$ cat src/rtl/cwm_rd_sched.sv
// Credit-gated read scheduler for the coefficient/weight memory (CWM).
// Walks a block of rows n_rep times, issuing at most one read per cycle
// and only while the downstream weight buffer has a free slot. After the
// last read it waits out the memory latency before pulsing done.
module cwm_rd_sched #(
    parameter int DEPTH   = 4096,
    parameter int LATENCY = 3,
    parameter int CREDITS = 8,
    localparam int AW     = $clog2(DEPTH),
    localparam int CW     = $clog2(CREDITS + 1)
) (
    input  logic          clk,
    input  logic          rst,
    input  logic          start,
    input  logic [AW-1:0] base_addr,
    input  logic [AW:0]   n_rows,
    input  logic [15:0]   n_rep,
    input  logic          credit_ret,
    output logic          rd_en,
    output logic [AW-1:0] rd_addr,
    output logic          busy,
    output logic          done,
    output logic          err
);

    localparam int DW = (LATENCY > 1) ? $clog2(LATENCY) : 1;
    localparam logic [CW-1:0] CRED_MAX = CW'(CREDITS);
    localparam logic [AW-1:0] ADDR_TOP = AW'(DEPTH - 1);
    localparam logic [DW-1:0] DRAIN_LD = DW'(LATENCY - 1);

    typedef enum logic [1:0] {IDLE, RUN, DRAIN, FIN} state_t;

    state_t        state, state_nx;
    logic [CW-1:0] credits, cred_nx;
    logic          ovf;
    logic [DW-1:0] dcnt, dcnt_nx;

    logic [AW-1:0] lat_base;
    logic [AW:0]   lat_rows;
    logic [15:0]   lat_rep;
    logic          latch_cfg;

    logic [AW:0]   row_cnt, row_nx;
    logic [15:0]   rep_cnt, rep_nx;
    logic [AW-1:0] nxt_addr, addr_nx;
    logic [AW-1:0] rd_addr_nx;
    logic          issue_nx, no_issue;
    logic          pass_end, rep_end;

    // Address increment that wraps DEPTH-1 back to 0 for any DEPTH.
    function automatic logic [AW-1:0] addr_inc(input logic [AW-1:0] a);
        addr_inc = (a == ADDR_TOP) ? '0 : a + 1'b1;
    endfunction

    // Saturating credit update; MSB of the result flags an overflow attempt.
    function automatic logic [CW:0] credit_step(input logic [CW-1:0] c,
                                                input logic          take,
                                                input logic          give);
        credit_step = {1'b0, c};
        if (give && !take) begin
            if (c == CRED_MAX)
                credit_step = {1'b1, c};
            else
                credit_step = {1'b0, c + 1'b1};
        end else if (take && !give) begin
            credit_step = {1'b0, c - 1'b1};
        end
    endfunction

    assign pass_end = ((row_cnt + 1'b1) == lat_rows);
    assign rep_end  = ((rep_cnt + 16'd1) == lat_rep);

    // Next-state, credit and read-issue decisions for the coming cycle.
    always_comb begin
        state_nx  = state;
        dcnt_nx   = dcnt;
        row_nx    = row_cnt;
        rep_nx    = rep_cnt;
        addr_nx   = nxt_addr;
        latch_cfg = 1'b0;
        no_issue  = 1'b0;
        {ovf, cred_nx} = credit_step(credits, rd_en, credit_ret);

        case (state)
            IDLE: begin
                if (start) begin
                    state_nx  = RUN;
                    latch_cfg = 1'b1;
                    row_nx    = '0;
                    rep_nx    = '0;
                    addr_nx   = base_addr;
                    // An empty schedule spends one read-free cycle in RUN
                    no_issue  = (n_rows == '0) || (n_rep == '0);
                end
            end
            RUN: begin
                if ((lat_rows == '0) || (lat_rep == '0)) begin
                    state_nx = FIN;
                end else if (rd_en) begin
                    if (pass_end) begin
                        row_nx  = '0;
                        rep_nx  = rep_cnt + 16'd1;
                        addr_nx = lat_base;
                        if (rep_end) begin
                            state_nx = DRAIN;
                            dcnt_nx  = DRAIN_LD;
                        end
                    end else begin
                        row_nx  = row_cnt + 1'b1;
                        addr_nx = addr_inc(nxt_addr);
                    end
                end
            end
            DRAIN: begin
                if (dcnt == '0)
                    state_nx = FIN;
                else
                    dcnt_nx = dcnt - 1'b1;
            end
            FIN: begin
                state_nx = IDLE;
            end
            default: begin
                state_nx = IDLE;
            end
        endcase

        issue_nx   = (state_nx == RUN) && (cred_nx != '0) && !no_issue;
        rd_addr_nx = issue_nx ? addr_nx : rd_addr;
    end

    // Control registers: FSM, registered strobes, credits, sticky error.
    always_ff @(posedge clk) begin
        if (rst) begin
            state   <= IDLE;
            rd_en   <= 1'b0;
            rd_addr <= '0;
            busy    <= 1'b0;
            done    <= 1'b0;
            err     <= 1'b0;
            credits <= CRED_MAX;
            dcnt    <= '0;
        end else begin
            state   <= state_nx;
            rd_en   <= issue_nx;
            rd_addr <= rd_addr_nx;
            busy    <= (state_nx == RUN) || (state_nx == DRAIN);
            done    <= (state_nx == FIN);
            err     <= err | ovf;
            credits <= cred_nx;
            dcnt    <= dcnt_nx;
        end
    end

    // Schedule configuration and walk position; reloaded on every start.
    always_ff @(posedge clk) begin
        if (latch_cfg) begin
            lat_base <= base_addr;
            lat_rows <= n_rows;
            lat_rep  <= n_rep;
        end
        row_cnt  <= row_nx;
        rep_cnt  <= rep_nx;
        nxt_addr <= addr_nx;
    end

endmodule
$ cat config.mk
export PLATFORM = ihp-sg13g2
export DESIGN_NAME = cwm_rd_sched
export DESIGN_NICKNAME = d
export VERILOG_FILES = /design/src/rtl/cwm_rd_sched.sv
export SDC_FILE = /design/constraint.sdc
export NUM_CORES = 1
export LEC_CHECK = 0
export BUFFER_PORTS_ARGS = -buffer_cell sg13g2_buf_2
export CAP_MARGIN = 20
export CORE_AREA = 18 18 158 161
export CTS_CLUSTER_DIAMETER = 150
export DETAILED_ROUTE_END_ITERATION = 12
export DIE_AREA = 0 0 176 179
export PLACE_DENSITY = 0.93
export SLEW_MARGIN = 20
export SYNTH_ARGS = -nofsm -noshare
export SYNTH_HDL_FRONTEND = slang
export SYNTH_SLANG_ARGS = --single-unit
$ cat constraint.sdc
create_clock -name clk -period 5.15 [get_ports clk]
set_input_delay 1.545 -clock clk [delete_from_list [all_inputs] [get_ports clk]]
set_output_delay 1.545 -clock clk [all_outputs]
set_load 0.01 [all_outputs]
==> results by group, run 1 <==
Placed design
  • DP Area: between 0.01 and 0.015 mm2
  • Post-Place Cells: about 920
  • Count of input and output buffers: 60
  • Pre-CTS WS: around 1.8 ns
  • Final estimated routing congestion in global placement: ~0.50
  • HPWL after detailed placement: 17.9 mm

Synthesis
  • Gate Count Post-Synth: ~780
  • Seq/Total Area, Yosys: 0.418
  • Seq cells post-synth: roughly 110
  • Unique masters post-synth: 34
  • Mapped Area: about 0.012 mm2
  • Synth Warn #: 1
  • Syn_area_per_cell: 15.9 um2

Run
  • Max-cap violation count: 0

Hold path
  • Hold_sp: err
  • Hold Path Class: flop to flop
  • Worst Hold Endpoint: err
  • Hold path cells: 2

STA
  • Setup violators final: 0
  • RSZ-0062 raised after global routing: false
  • Worst slew pin tran: 0.529 ns
  • Setup ws final: between 2 and 2.5 ns
  • Min Clock Period, post-route: between 3 and 4 ns
  • Pins over their fanout limit: 1
  • Fin crit share: 0.589
  • Final hold viol count: 0
  • Setup TNS: 0 ns
  • Slew margin rel.: 0.789
  • Worst clock skew: 0.0101 ns
  • Highest Clock Rate: between 300 and 400 MHz
  • Slew Viols, Final: 0

Global route
  • Initial antenna violation count: 0
  • Number of global-route vias before repair: around 5,700
  • Largest net degree at the start of global routing: 17
  • Tot GR Track Use: 0.101
  • First-pass GRT wire length: 37.0 mm
  • GR Overflow Total: 0

Power and ir drop
  • Switch Pwr: ~0.45 mW
  • Peak supply drop: between 0.005 and 0.006 V
  • PwrDens: ~160 mW/mm2
  • Combinational share of power: 0.124
  • Switch share: 0.199
  • Seq pwr share: 0.568
  • Leakage power: approximately 430 nW
  • Clk pwr share: 0.308
  • Design Power: 2.28 mW
  • P_int: roughly 1.8 mW

CTS
  • Root buf cell: buf_8
  • Postcts setup bufs: 0
  • CTS Buf Count: 17
  • CTS HTree Levels: 4
  • CTS tree: built
  • Clock sinks: around 110
  • CTS clock-pin slew for the worst setup and hold paths: about 0.030 ns
  • Cts repair resizes: 0
  • Max Buffers Root-to-Sink: 2
  • Clock latency on the worst-skew pair: ~0.30 ns
  • Cts hold-fix bufs: 0

Floorplan
  • TAP cells: 0
  • Core ar.: between 0.015 and 0.02 mm2
  • DIE AREA: 0.0315 mm2
  • Die W: between 150 and 200 um
  • Ports: between 60 and 70
  • Initial Util: 0.636
  • Die Y: 179 um
  • Row cnt: 37

Detailed routing
  • DR iter-0 viols: 579
  • DR vias: around 6,000
  • DR vias/cell: about 6.4
  • Total Wirelength: ~23 mm
  • Drt pass-1 iters: 5
  • Number of remaining DRC errors: 0
  • WL/cell: ~25 um
  • DRT antenna net count: 0

Worst setup path
  • CP endpoint kind: flop
  • CP Data Required Time: about 5.3 ns
  • CP Max Fanout: 8
  • Worst reg2reg path depth: 10
  • R2R Setup Slk: approximately 2.5 ns
  • Arr. time, crit path: roughly 3.2 ns
  • Crit Reg-Reg Endpoint: rd_addr[7]
  • Worst setup startpoint: start
  • Setup crit start kind: primary input
  • Worst reg2reg startpoint: row_cnt[5]
  • Setup CP Type: primary input to flop

Cells and area
  • Fin nets: between 900 and 1,000
  • Syn-to-layout area delta: 12.6%
  • Footprint of the multi-input gates: around 0.0062 mm2
  • Sequential Area: roughly 0.0052 mm2
  • Filler cells: 880
  • # diodes: 0
  • Final Cell Area: 0.0140 mm2
  • Layout cell share with drive strength beyond 1: 0.0979
  • Final cell count without fillers: 940

Status
  • Outcome: finished, violations left
  • Failing checks: fanout limit
==> state kept, by name, indices dropped and copies added (netlist names), 4 cells and up <==
register	count
lat_rep	16
lat_rows	13
rd_addr	12
lat_base	12
row_cnt	13
nxt_addr	12
rep_cnt	16
credits	4
==> power groups by stage <==
stage / Combinational, mW / Clock (mW) / Sequential (mW)
6_report: 0.282 / 0.704 / 1.30
3_5_place_dp: 0.273 / 0 / 1.30
3_3_place_gp: 0.265 / 0 / 1.30
5_1_grt: 0.312 / 0.747 / 1.31
2_1_floorplan: 0.230 / 0 / 1.27
4_1_cts: 0.279 / 0.716 / 1.30
==> cell usage after synthesis, drive strengths merged <==
master / instances / area (um2)
nor2: 56 / 406
nor3: 40 / 443
o21ai: 61 / 553
nor2b: 15 / 136
a21o: 7 / 88.9
nand3b: 13 / 165
xnor2: 24 / 348
and4: 6 / 87.1
xor2: 17 / 247
and2: 27 / 245
and3: 4 / 50.8
nand3: 23 / 209
a21oi: 37 / 336
tiehi: 1 / 7.26
or3: 7 / 88.9
mux2: 61 / 1110
or2: 4 / 36.3
a22oi: 16 / 174
nand4: 26 / 283
dfrbpq: 106 / 5190
nand2: 56 / 414
nor4: 35 / 403
or4: 9 / 131
a221oi: 7 / 102
nand2b: 17 / 154
buf: 77 / 856
inv: 31 / 169
==> stage by stage <==
| step | util | hold WS, ns |
|---|---|---|
| 3_5_place_dp | 0.677 | 0.283 |
| 6_report | 0.717 | 0.291 |
| 5_1_grt | 0.717 | 0.317 |
| 3_3_place_gp | 0.677 | 0.275 |
| 2_1_floorplan | - | 0.283 |
| 4_1_cts | 0.717 | 0.293 |
==> cell type report <==
class | instances | share of cell area
Multi-Input combinational cell | 568 | 0.443
Sequential cell | 106 | 0.371
Timing Repair Buffer | 106 | 0.0627
Tie cell | 106 | 0.0550
Clock buffer | 17 | 0.0535
Inverter | 31 | 0.0121
Clock inverter | 6 | 0.00233
==> cell usage in the layout (no fill, tap or decap), types with 17 or more instances in the layout <==
master,instances
nor2_1,56
and2_1,27
dfrbpq_1,106
inv_1,37
nor3_1,29
mux2_1,61
nor4_1,33
nand2_1,54
o21ai_1,61
nand2b_1,17
tiehi,106
nand4_1,26
buf_2,60
buf_1,46
nand3_1,23
a21oi_1,37
xor2_1,17
xnor2_1,24
==> how the worst max path moves through the flow <==
stage | end | slack [ns] | cells past startpoint
4_1_cts | lat_rows[5] | 2.14 | 9
3_3_place_gp | rd_addr[3] | 1.87 | 9
3_5_place_dp | lat_rows[5] | 1.83 | 9
6_report | lat_rows[5] | 2.12 | 9
2_1_floorplan | rd_addr[11] | 2.55 | 9
5_1_grt | lat_rows[4] | 1.97 | 9
==> metal layers <==
metal / wire length [um] / up-vias / track usage
Metal3: 9420 / 221 / 0.144
Metal2: 12500 / 2712 / 0.275
Metal5: 60 / - / 0
Metal1: - / 3031 / -
Metal4: 1280 / 8 / 0.00337
==> worst max-delay path, cell delays in order <==
cell and delay [ns]:
buf_2 0.08, nand2_1 0.07, nor2_1 0.23, buf_1 0.20, buf_1 0.22, buf_1 0.19, buf_1 0.22, buf_1 0.24
mux2_1 0.21
==> cells by family after synthesis <==
family,after synthesis,synth area share
xor gates and xnor gates,41,0.0479
AOI/OAI and AO/OA,128,0.101
and+or+nand+nor,338,0.262
buffers and inverters,108,0.0825
DFF,106,0.418
other,1,0.000584
muxes,61,0.0890
(Power assumes the default switching activity.)
==> run 2: changes to the inputs <==
--- a/config.mk
+++ b/config.mk
@@ -5,13 +5,14 @@
 export SDC_FILE = /design/constraint.sdc
 export NUM_CORES = 1
 export LEC_CHECK = 0
+export ABC_AREA = 1
 export BUFFER_PORTS_ARGS = -buffer_cell sg13g2_buf_2
 export CAP_MARGIN = 20
-export CORE_AREA = 18 18 158 161
+export CORE_AREA = 18 18 160 163
 export CTS_CLUSTER_DIAMETER = 150
 export DETAILED_ROUTE_END_ITERATION = 12
-export DIE_AREA = 0 0 176 179
-export PLACE_DENSITY = 0.93
+export DIE_AREA = 0 0 178 181
+export PLACE_DENSITY = 0.85
 export SLEW_MARGIN = 20
 export SYNTH_ARGS = -nofsm -noshare
 export SYNTH_HDL_FRONTEND = slang
==> constraint.sdc (replaced) <==
create_clock -name clk -period 2.6 [get_ports clk]
set_input_delay 0.78 -clock clk [delete_from_list [all_inputs] [get_ports clk]]
set_output_delay 0.78 -clock clk [all_outputs]
set_load 0.01 [all_outputs]
==> results by group, run 2 <==
Synthesis
  • Largest family of logic cells by synthesized area: simple AND/OR/NAND/NOR gates
  • Syn_area_per_cell: 14.9 um2 (-6.2%)
  • Gate Count Post-Synth: 715 (-8.7%)
  • Mapped Area: 0.0107 mm2 (-14%)
  • Compound-Gate Fraction of Synth Area: 0.0745 (-0.0263)
  • Seq cells post-synth: 106 (unchanged)
  • Commonest cells in the netlist: 125 x nand2_1, 106 x dfrbpq_1, 86 x inv_1
  • Most frequent cell after synthesis: nand2_1
  • Xor and xnor area share after synthesis: 0.0409 (-0.00700)
  • Unique masters post-synth: 30 (-12%)
  • Share of the synthesized area in the top cell type: 0.487 (+0.0697)
  • Seq/Total Area, Yosys: 0.487 (+0.0697)
  • Mux cell area share after synthesis: 0.0409 (-0.0482)
  • Synth Warn #: 1 (unchanged)
  • Primary FF master, synth: dfrbpq_1
  • Yosys top cell by area: dfrbpq_1
  • Top post-synthesis cells by area: dfrbpq_1 49%, nand2_1 8.5%, nor2_1 5.1%
  • Simple-gate share of the synthesized area: 0.286 (+0.0242)

STA
  • Worst clock skew: 0.0126 ns (+0.00252 ns)
  • Min Clock Period, post-route: ~2.5 ns
  • Worst slew pin tran: 0.438 ns (-0.0908 ns)
  • Slew margin rel.: 0.825 (+0.0362)
  • Final hold viol count: 0 (unchanged)
  • Highest Clock Rate: approximately 410 MHz
  • Setup ws final: 0.133 ns (-1.99 ns)
  • Fin crit share: 0.949
  • Pins over their fanout limit: 1 (unchanged)
  • WHS: 0.310 ns (+0.0195 ns)
  • Setup violators final: 0 (unchanged)
  • Slew Viols, Final: 0 (unchanged)

Worst setup path
  • CP Data Required Time: 2.76 ns (-2.57 ns)
  • Crit-path max cell delay: 0.23 ns (about the same)
  • Crit Reg-Reg Endpoint: rd_addr[11]
  • Setup CP Type: flop to flop
  • CP Max Fanout: 8 (unchanged)
  • Arr. time, crit path: 2.63 ns (-0.58 ns)
  • Buf/Inv on CP: 5 (-1)
  • Slowest CP cell: dfrbpq_1
  • Worst reg2reg path depth: 23 (+13)
  • Crit path max-delay family: simple AND/OR/NAND/NOR gates
  • Worst reg2reg startpoint: rep_cnt[0]
  • Setup crit start kind: flop
  • R2R Setup Slk: 0.13 ns (-2.33 ns)
  • Crit-path cells: nand2_2, nor3_2, nand4_1, nor3_2, nand4_1, buf_2, buf_1, nor2_2, nand3_1, buf_4, nand2_2, nand2_1, nand2_1, nand2_1, nor2_2, nand2_2, nand2_2, a21oi_2, buf_4, buf_1, nand4_1, nand2_1, nor2b_1
  • CP endpoint kind: flop

Run
  • Max-cap violation count: 0 (unchanged)

Detailed routing
  • Number of remaining DRC errors: 0 (unchanged)
  • DR vias: 5,005 (-16%)
  • DRT antenna net count: 0 (unchanged)
  • DR vias/cell: 5.37 (-15%)
  • Total Wirelength: 18.9 mm (-19%)
  • WL/cell: 20.3 um (-18%)
  • DR iter-0 viols: 244 (-58%)
  • Drt pass-1 iters: 5 (unchanged)

Floorplan
  • TAP cells: 0 (unchanged)
  • Die Y: 181 um (+1.1%)
  • Core ar.: 0.0203 mm2 (+4.1%)
  • Initial Util: 0.524 (-0.113)
  • Die W: 178 um (+1.1%)
  • Ports: 61 (unchanged)
  • DIE AREA: 0.0322 mm2 (+2.3%)
  • Row cnt: 38 (+2.7%)

Power and ir drop
  • Switch Pwr: 0.830 mW (+83%)
  • PwrDens: 343 mW/mm2 (+110%)
  • Leakage power: 533 nW (+25%)
  • Design Power: 4.44 mW (+94%)
  • Clk pwr share: 0.314 (+0.006)
  • Peak supply drop: 0.0125 V (+130%)
  • Switch share: 0.187 (-0.0119)
  • Seq pwr share: 0.569 (about the same)
  • Combinational share of power: 0.118 (-0.006)
  • P_int: 3.61 mW (+97%)

Cells and area
  • Filler cells: 1,044 (+19%)
  • Commonest non-fill, non-tap cells in the layout: 125 x nand2_1, 106 x tiehi, 105 x dfrbpq_1, 92 x inv_1, 72 x nor2_1
  • # diodes: 0 (unchanged)
  • Biggest regs: lat_rep x16, rep_cnt x16
  • Fin nets: 973 (-0.82%)
  • Post-layout util: 0.637 (-0.0798)
  • Sequential Area: 0.00519 mm2 (about the same)
  • Layout cell share with drive strength beyond 1: 0.123 (+0.0255)
  • Syn-to-layout area delta: 21.6%
  • Footprint of the multi-input gates: 0.00472 mm2 (-24%)
  • Most common cell after layout, fill and taps aside: nand2_1

Global route
  • Largest net degree at the start of global routing: 17 (unchanged)
  • Number of global-route vias before repair: 5,048 (-12%)
  • Initial antenna violation count: 0 (unchanged)
  • GR Overflow Total: 0 (unchanged)
  • First-pass GRT wire length: 30.3 mm (-18%)
  • Tot GR Track Use: 0.0797 (-0.0217)

CTS
  • Max Buffers Root-to-Sink: 2 (unchanged)
  • CTS Buf Count: 17 (unchanged)
  • Clock sinks: 106 (unchanged)
  • Cts hold-fix bufs: 0 (unchanged)
  • Root buf cell: buf_8
  • CTS HTree Levels: 4 (unchanged)
  • CTS tree: built
  • Clock latency on the worst-skew pair: 0.30 ns (about the same)
  • CTS clock-pin slew for the worst setup and hold paths: 0.03 ns (about the same)

Hold path
  • Hold Path Class: flop to flop
  • Hold path cells: 2 (unchanged)
  • Worst Hold Endpoint: lat_base[0]
  • Hold_sp: lat_base[0]

Placed design
  • Count of input and output buffers: 60 (unchanged)
  • HPWL after detailed placement: 14.8 mm (-17%)
  • Final estimated routing congestion in global placement: 0.490 (-2.3%)
  • Pre-CTS WS: 0.101 ns (-1.73 ns)

Status
  • Outcome: finished, violations left
  • Failing checks: fanout limit
## run 2: cell types whose count changed in the layout (fill, tap and decap cells not counted), sizes merged, moves of 25 or more
cell | before | now
mux2 | 61 | 24
nand2 | 56 | 130
and2 | 27 | 2
inv | 37 | 92
nor3 | 40 | 10
## run 2: final cells by class
| cell class | instances | share of cell area |
|---|---|---|
| clock buffer | 17 | 0.0579 |
| clock inverter | 6 | 0.00252 |
| inverter | 86 | 0.0361 |
| multi-input combinational | 492 | 0.365 |
| sequential | 106 | 0.401 |
| tie | 106 | 0.0594 |
| timing repair buffer | 119 | 0.0785 |
## run 2: tightest hold or removal path, cell delays in order (launching register included)
cell      delay [ns]
dfrbpq_1        0.18
inv_1           0.04
o21ai_1         0.06
## run 2: layer usage
layer / vias up / wire [um] / track usage
Metal5: - / 0 / 0
Metal4: 0 / 504 / 0
Metal3: 99 / 7800 / 0.123
Metal2: 2153 / 10600 / 0.204
Metal1: 2753 / - / -
## run 2: stage by stage
step	area, um2	TNS [ns]	cells
final	13000	0	932
after global routing	13000	-0.0948	932
after CTS	12800	0	917
after detailed placement	12000	0	894
after global placement	12000	0	894
after floorplan	11400	0	820
## run 2: worst max path at each step
stage	startpoint	end	slack (ns)	cells after the start
after floorplan	row_cnt[0]	rd_addr[0]	0.47	21
after global placement	rep_cnt[0]	rd_addr[7]	0.22	20
after detailed placement	row_cnt[0]	rd_addr[7]	0.10	17
after CTS	rep_cnt[0]	rd_addr[7]	0.08	21
after global routing	rep_cnt[0]	rd_addr[11]	-0.03	23
final	rep_cnt[0]	rd_addr[11]	0.13	23
## run 2: cells by family after synthesis
group,Yosys count
multiplexers,24
AO/OA/AOI/OAI,84
other,1
AND/OR/NAND/NOR,354
buffers and inverters,116
XOR/XNOR,30
flip-flops,106
## run 2: timing repair
item | CTS | global route
resized for setup | 0 | 10
setup buffers | 0 | 15
setup endpoints to repair | 0 | 47
## run 2: power groups by stage
stage	combinational, mW	sequential (mW)	clock [mW]
floorplan	0.386	2.52	0
global placement	0.496	2.54	0
detailed placement	0.510	2.55	0
CTS	0.516	2.53	1.42
global route	0.588	2.54	1.48
finish	0.523	2.53	1.39
==> run 3: changes to the inputs <==
--- a/config.mk
+++ b/config.mk
@@ -8,11 +8,13 @@
 export ABC_AREA = 1
 export BUFFER_PORTS_ARGS = -buffer_cell sg13g2_buf_2
 export CAP_MARGIN = 20
-export CORE_AREA = 18 18 160 163
+export CELL_PAD_IN_SITES_DETAIL_PLACEMENT = 0
+export CELL_PAD_IN_SITES_GLOBAL_PLACEMENT = 1
+export CORE_AREA = 18 18 179 182
 export CTS_CLUSTER_DIAMETER = 150
 export DETAILED_ROUTE_END_ITERATION = 12
-export DIE_AREA = 0 0 178 181
-export PLACE_DENSITY = 0.85
+export DIE_AREA = 0 0 197 200
+export PLACE_DENSITY = 0.83
 export SLEW_MARGIN = 20
 export SYNTH_ARGS = -nofsm -noshare
 export SYNTH_HDL_FRONTEND = slang
==> results by group, run 3 (same netlist as run 2, synthesis figures left out) <==
Detailed routing
  • DR vias: 4,947 (-1.2%)
  • DR vias/cell: 5.28 (-1.7%)
  • Number of remaining DRC errors: 0 (unchanged)
  • Routed Metal4 length: 312 um (-38%)
  • Drt pass-1 iters: 4 (-1)
  • DR iter-0 viols: 181 (-26%)
  • WL/cell: 19.5 um (-3.9%)
  • Total Wirelength: 18.3 mm (-3.4%)
  • Wire length on Metal2: 9.67 mm (-8.9%)
  • DRT antenna net count: 0 (unchanged)
  • Routed wl Metal3: 8.28 mm (+6.2%)

CTS
  • Cts hold-fix bufs: 0 (unchanged)
  • CTS HTree Levels: 4 (unchanged)
  • Clock latency on the worst-skew pair: 0.30 ns (about the same)
  • Max Buffers Root-to-Sink: 2 (unchanged)
  • CTS clock-pin slew for the worst setup and hold paths: 0.03 ns (about the same)
  • Clock sinks: 106 (unchanged)
  • CTS tree: built
  • CTS Buf Count: 17 (unchanged)
  • Root buf cell: buf_8

Placed design
  • Pre-CTS WS: 0.0160 ns (-0.0851 ns)
  • HPWL after detailed placement: 14.6 mm (-1.6%)
  • Count of input and output buffers: 60 (unchanged)
  • Final estimated routing congestion in global placement: 0.486 (-0.88%)

STA
  • Fin crit share: 0.945 (-0.00355)
  • Slew margin rel.: 0.864 (+0.0386)
  • Worst clock skew: 0.00401 ns (-0.00863 ns)
  • Slew Viols, Final: 0 (unchanged)
  • Highest Clock Rate: 407 MHz (+0.38%)
  • Pins over their fanout limit: 1 (unchanged)
  • Min Clock Period, post-route: 2.46 ns (-0.00924 ns)
  • Worst slew pin tran: 0.341 ns (-0.0969 ns)
  • Setup TNS: 0 ns (unchanged)
  • Setup violators final: 0 (unchanged)
  • Final hold viol count: 0 (unchanged)
  • Setup ws final: 0.142 ns (+0.00924 ns)

Power and ir drop
  • Leakage power: 867 nW (+63%)
  • Peak supply drop: 0.0133 V (+6.3%)
  • PwrDens: 341 mW/mm2 (-0.47%)

Cells and area
  • Most common cell after layout, fill and taps aside: nand2_1
  • Syn-to-layout area delta: 22.4%
  • Footprint of the multi-input gates: 0.00473 mm2 (+0.19%)
  • # diodes: 0 (unchanged)
  • Commonest non-fill, non-tap cells in the layout: 124 x nand2_1, 106 x tiehi, 103 x dfrbpq_1, 91 x inv_1, 73 x nor2_1
  • Sequential Area: 0.00520 mm2 (about the same)
  • Fin nets: 978 (+0.51%)
  • Filler cells: 1,567 (+50%)
  • Biggest regs: lat_rep x16, rep_cnt x16
  • Layout cell share with drive strength beyond 1: 0.128 (+0.00468)

Global route
  • First-pass GRT wire length: 29.3 mm (-3.4%)
  • GR Overflow Total: 0 (unchanged)
  • Tot GR Track Use: 0.0638 (-0.0159)
  • Largest net degree at the start of global routing: 17 (unchanged)
  • Number of global-route vias before repair: 5,012 (-0.71%)
  • Initial antenna violation count: 0 (unchanged)

Floorplan
  • Ports: 61 (unchanged)
  • Row cnt: 43 (+13%)
  • Die W: 197 um (+11%)
  • Core ar.: 0.0261 mm2 (+28%)
  • DIE AREA: 0.0394 mm2 (+22%)
  • Die Y: 200 um (+10%)
  • TAP cells: 0 (unchanged)
  • Initial Util: 0.409 (-0.115)

Worst setup path
  • CP Data Required Time: 2.77 ns (about the same)
  • CP endpoint kind: flop
  • Setup crit start kind: flop
  • Worst reg2reg startpoint: row_cnt[1]
  • Crit Reg-Reg Endpoint: rep_cnt[8]
  • Arr. time, crit path: 2.63 ns (about the same)
  • Worst reg2reg path depth: 18 (-22%)
  • Setup CP Type: flop to flop
  • CP Max Fanout: 8 (unchanged)
  • R2R Setup Slk: 0.14 ns (about the same)

Run
  • Max-cap violation count: 0 (unchanged)

Hold path
  • Hold path cells: 2 (unchanged)
  • Hold_sp: err
  • Worst Hold Endpoint: err
  • Hold Path Class: flop to flop

Status
  • Failing checks: fanout limit
  • Outcome: finished, violations left
run 3: worst max path at each step:
| stage | startpoint | end | slack [ns] | cells past startpoint |
|---|---|---|---|---|
| after global placement | row_cnt[0] | rep_cnt[3] | 0.05 | 19 |
| after floorplan | row_cnt[0] | rd_addr[0] | 0.47 | 21 |
| after detailed placement | row_cnt[0] | rep_cnt[3] | 0.02 | 16 |
| after CTS | row_cnt[0] | rep_cnt[8] | 0.006 | 16 |
| final | row_cnt[1] | rep_cnt[8] | 0.14 | 18 |
| after global routing | row_cnt[0] | rep_cnt[15] | -0.11 | 19 |
run 3: cell type report:
cell class              count  area share
clock buffers              17      0.0575
clock inverters             6     0.00250
inverters                  86      0.0360
multi-input cells         492       0.363
flip-flops and latches    106       0.399
tie cells                 106      0.0590
repair buffers            124      0.0836
run 3: stage by stage:
stage                      util  instance area [um2]  instances  power (mW)  hold WS, ns
final                     0.500                13000        937        4.45        0.299
after global routing      0.500                13000        937        4.63        0.323
after CTS                 0.493                12800        922        4.48        0.302
after detailed placement  0.463                12100        899        3.06        0.293
after global placement    0.463                12100        899        3.05        0.282
after floorplan               -                11400        820        2.90        0.277
run 3: per-layer routing:
metal,vias to the layer above,part of all wire,GRT usage
Metal1,2769,-,-
Metal2,2100,0.53,0.153
Metal3,78,0.45,0.108
Metal4,0,0.017,0.000230
Metal5,-,0,0
run 3: worst max-delay path, stage by stage, from the launching register on:
cell	delay (ns)
dfrbpq_2	0.21
nand4_1	0.20
nor2_2	0.12
nand4_1	0.18
nor3_2	0.19
buf_1	0.12
buf_1	0.08
nand4_1	0.11
nand2_1	0.09
xnor2_1	0.12
nand3_1	0.11
buf_1	0.09
buf_4	0.09
inv_2	0.05
nor2_1	0.06
nor2_2	0.17
buf_2	0.17
nand4_1	0.10
o21ai_1	0.06
run 3: timing repair:
| action | in CTS | in global routing |
|---|---|---|
| gates resized for setup | 1 | 25 |
| cloned | 0 | 0 |
| setup buffers | 0 | 15 |
| setup endpoints to repair | 3 | 55 |
| pin swaps | 0 | 10 |
run 3: report_power, final:
part,switching (mW),internal (mW),total [mW]
sequential,0.0880,2.43,2.52
clock,0.469,0.928,1.40
combinational,0.270,0.263,0.533
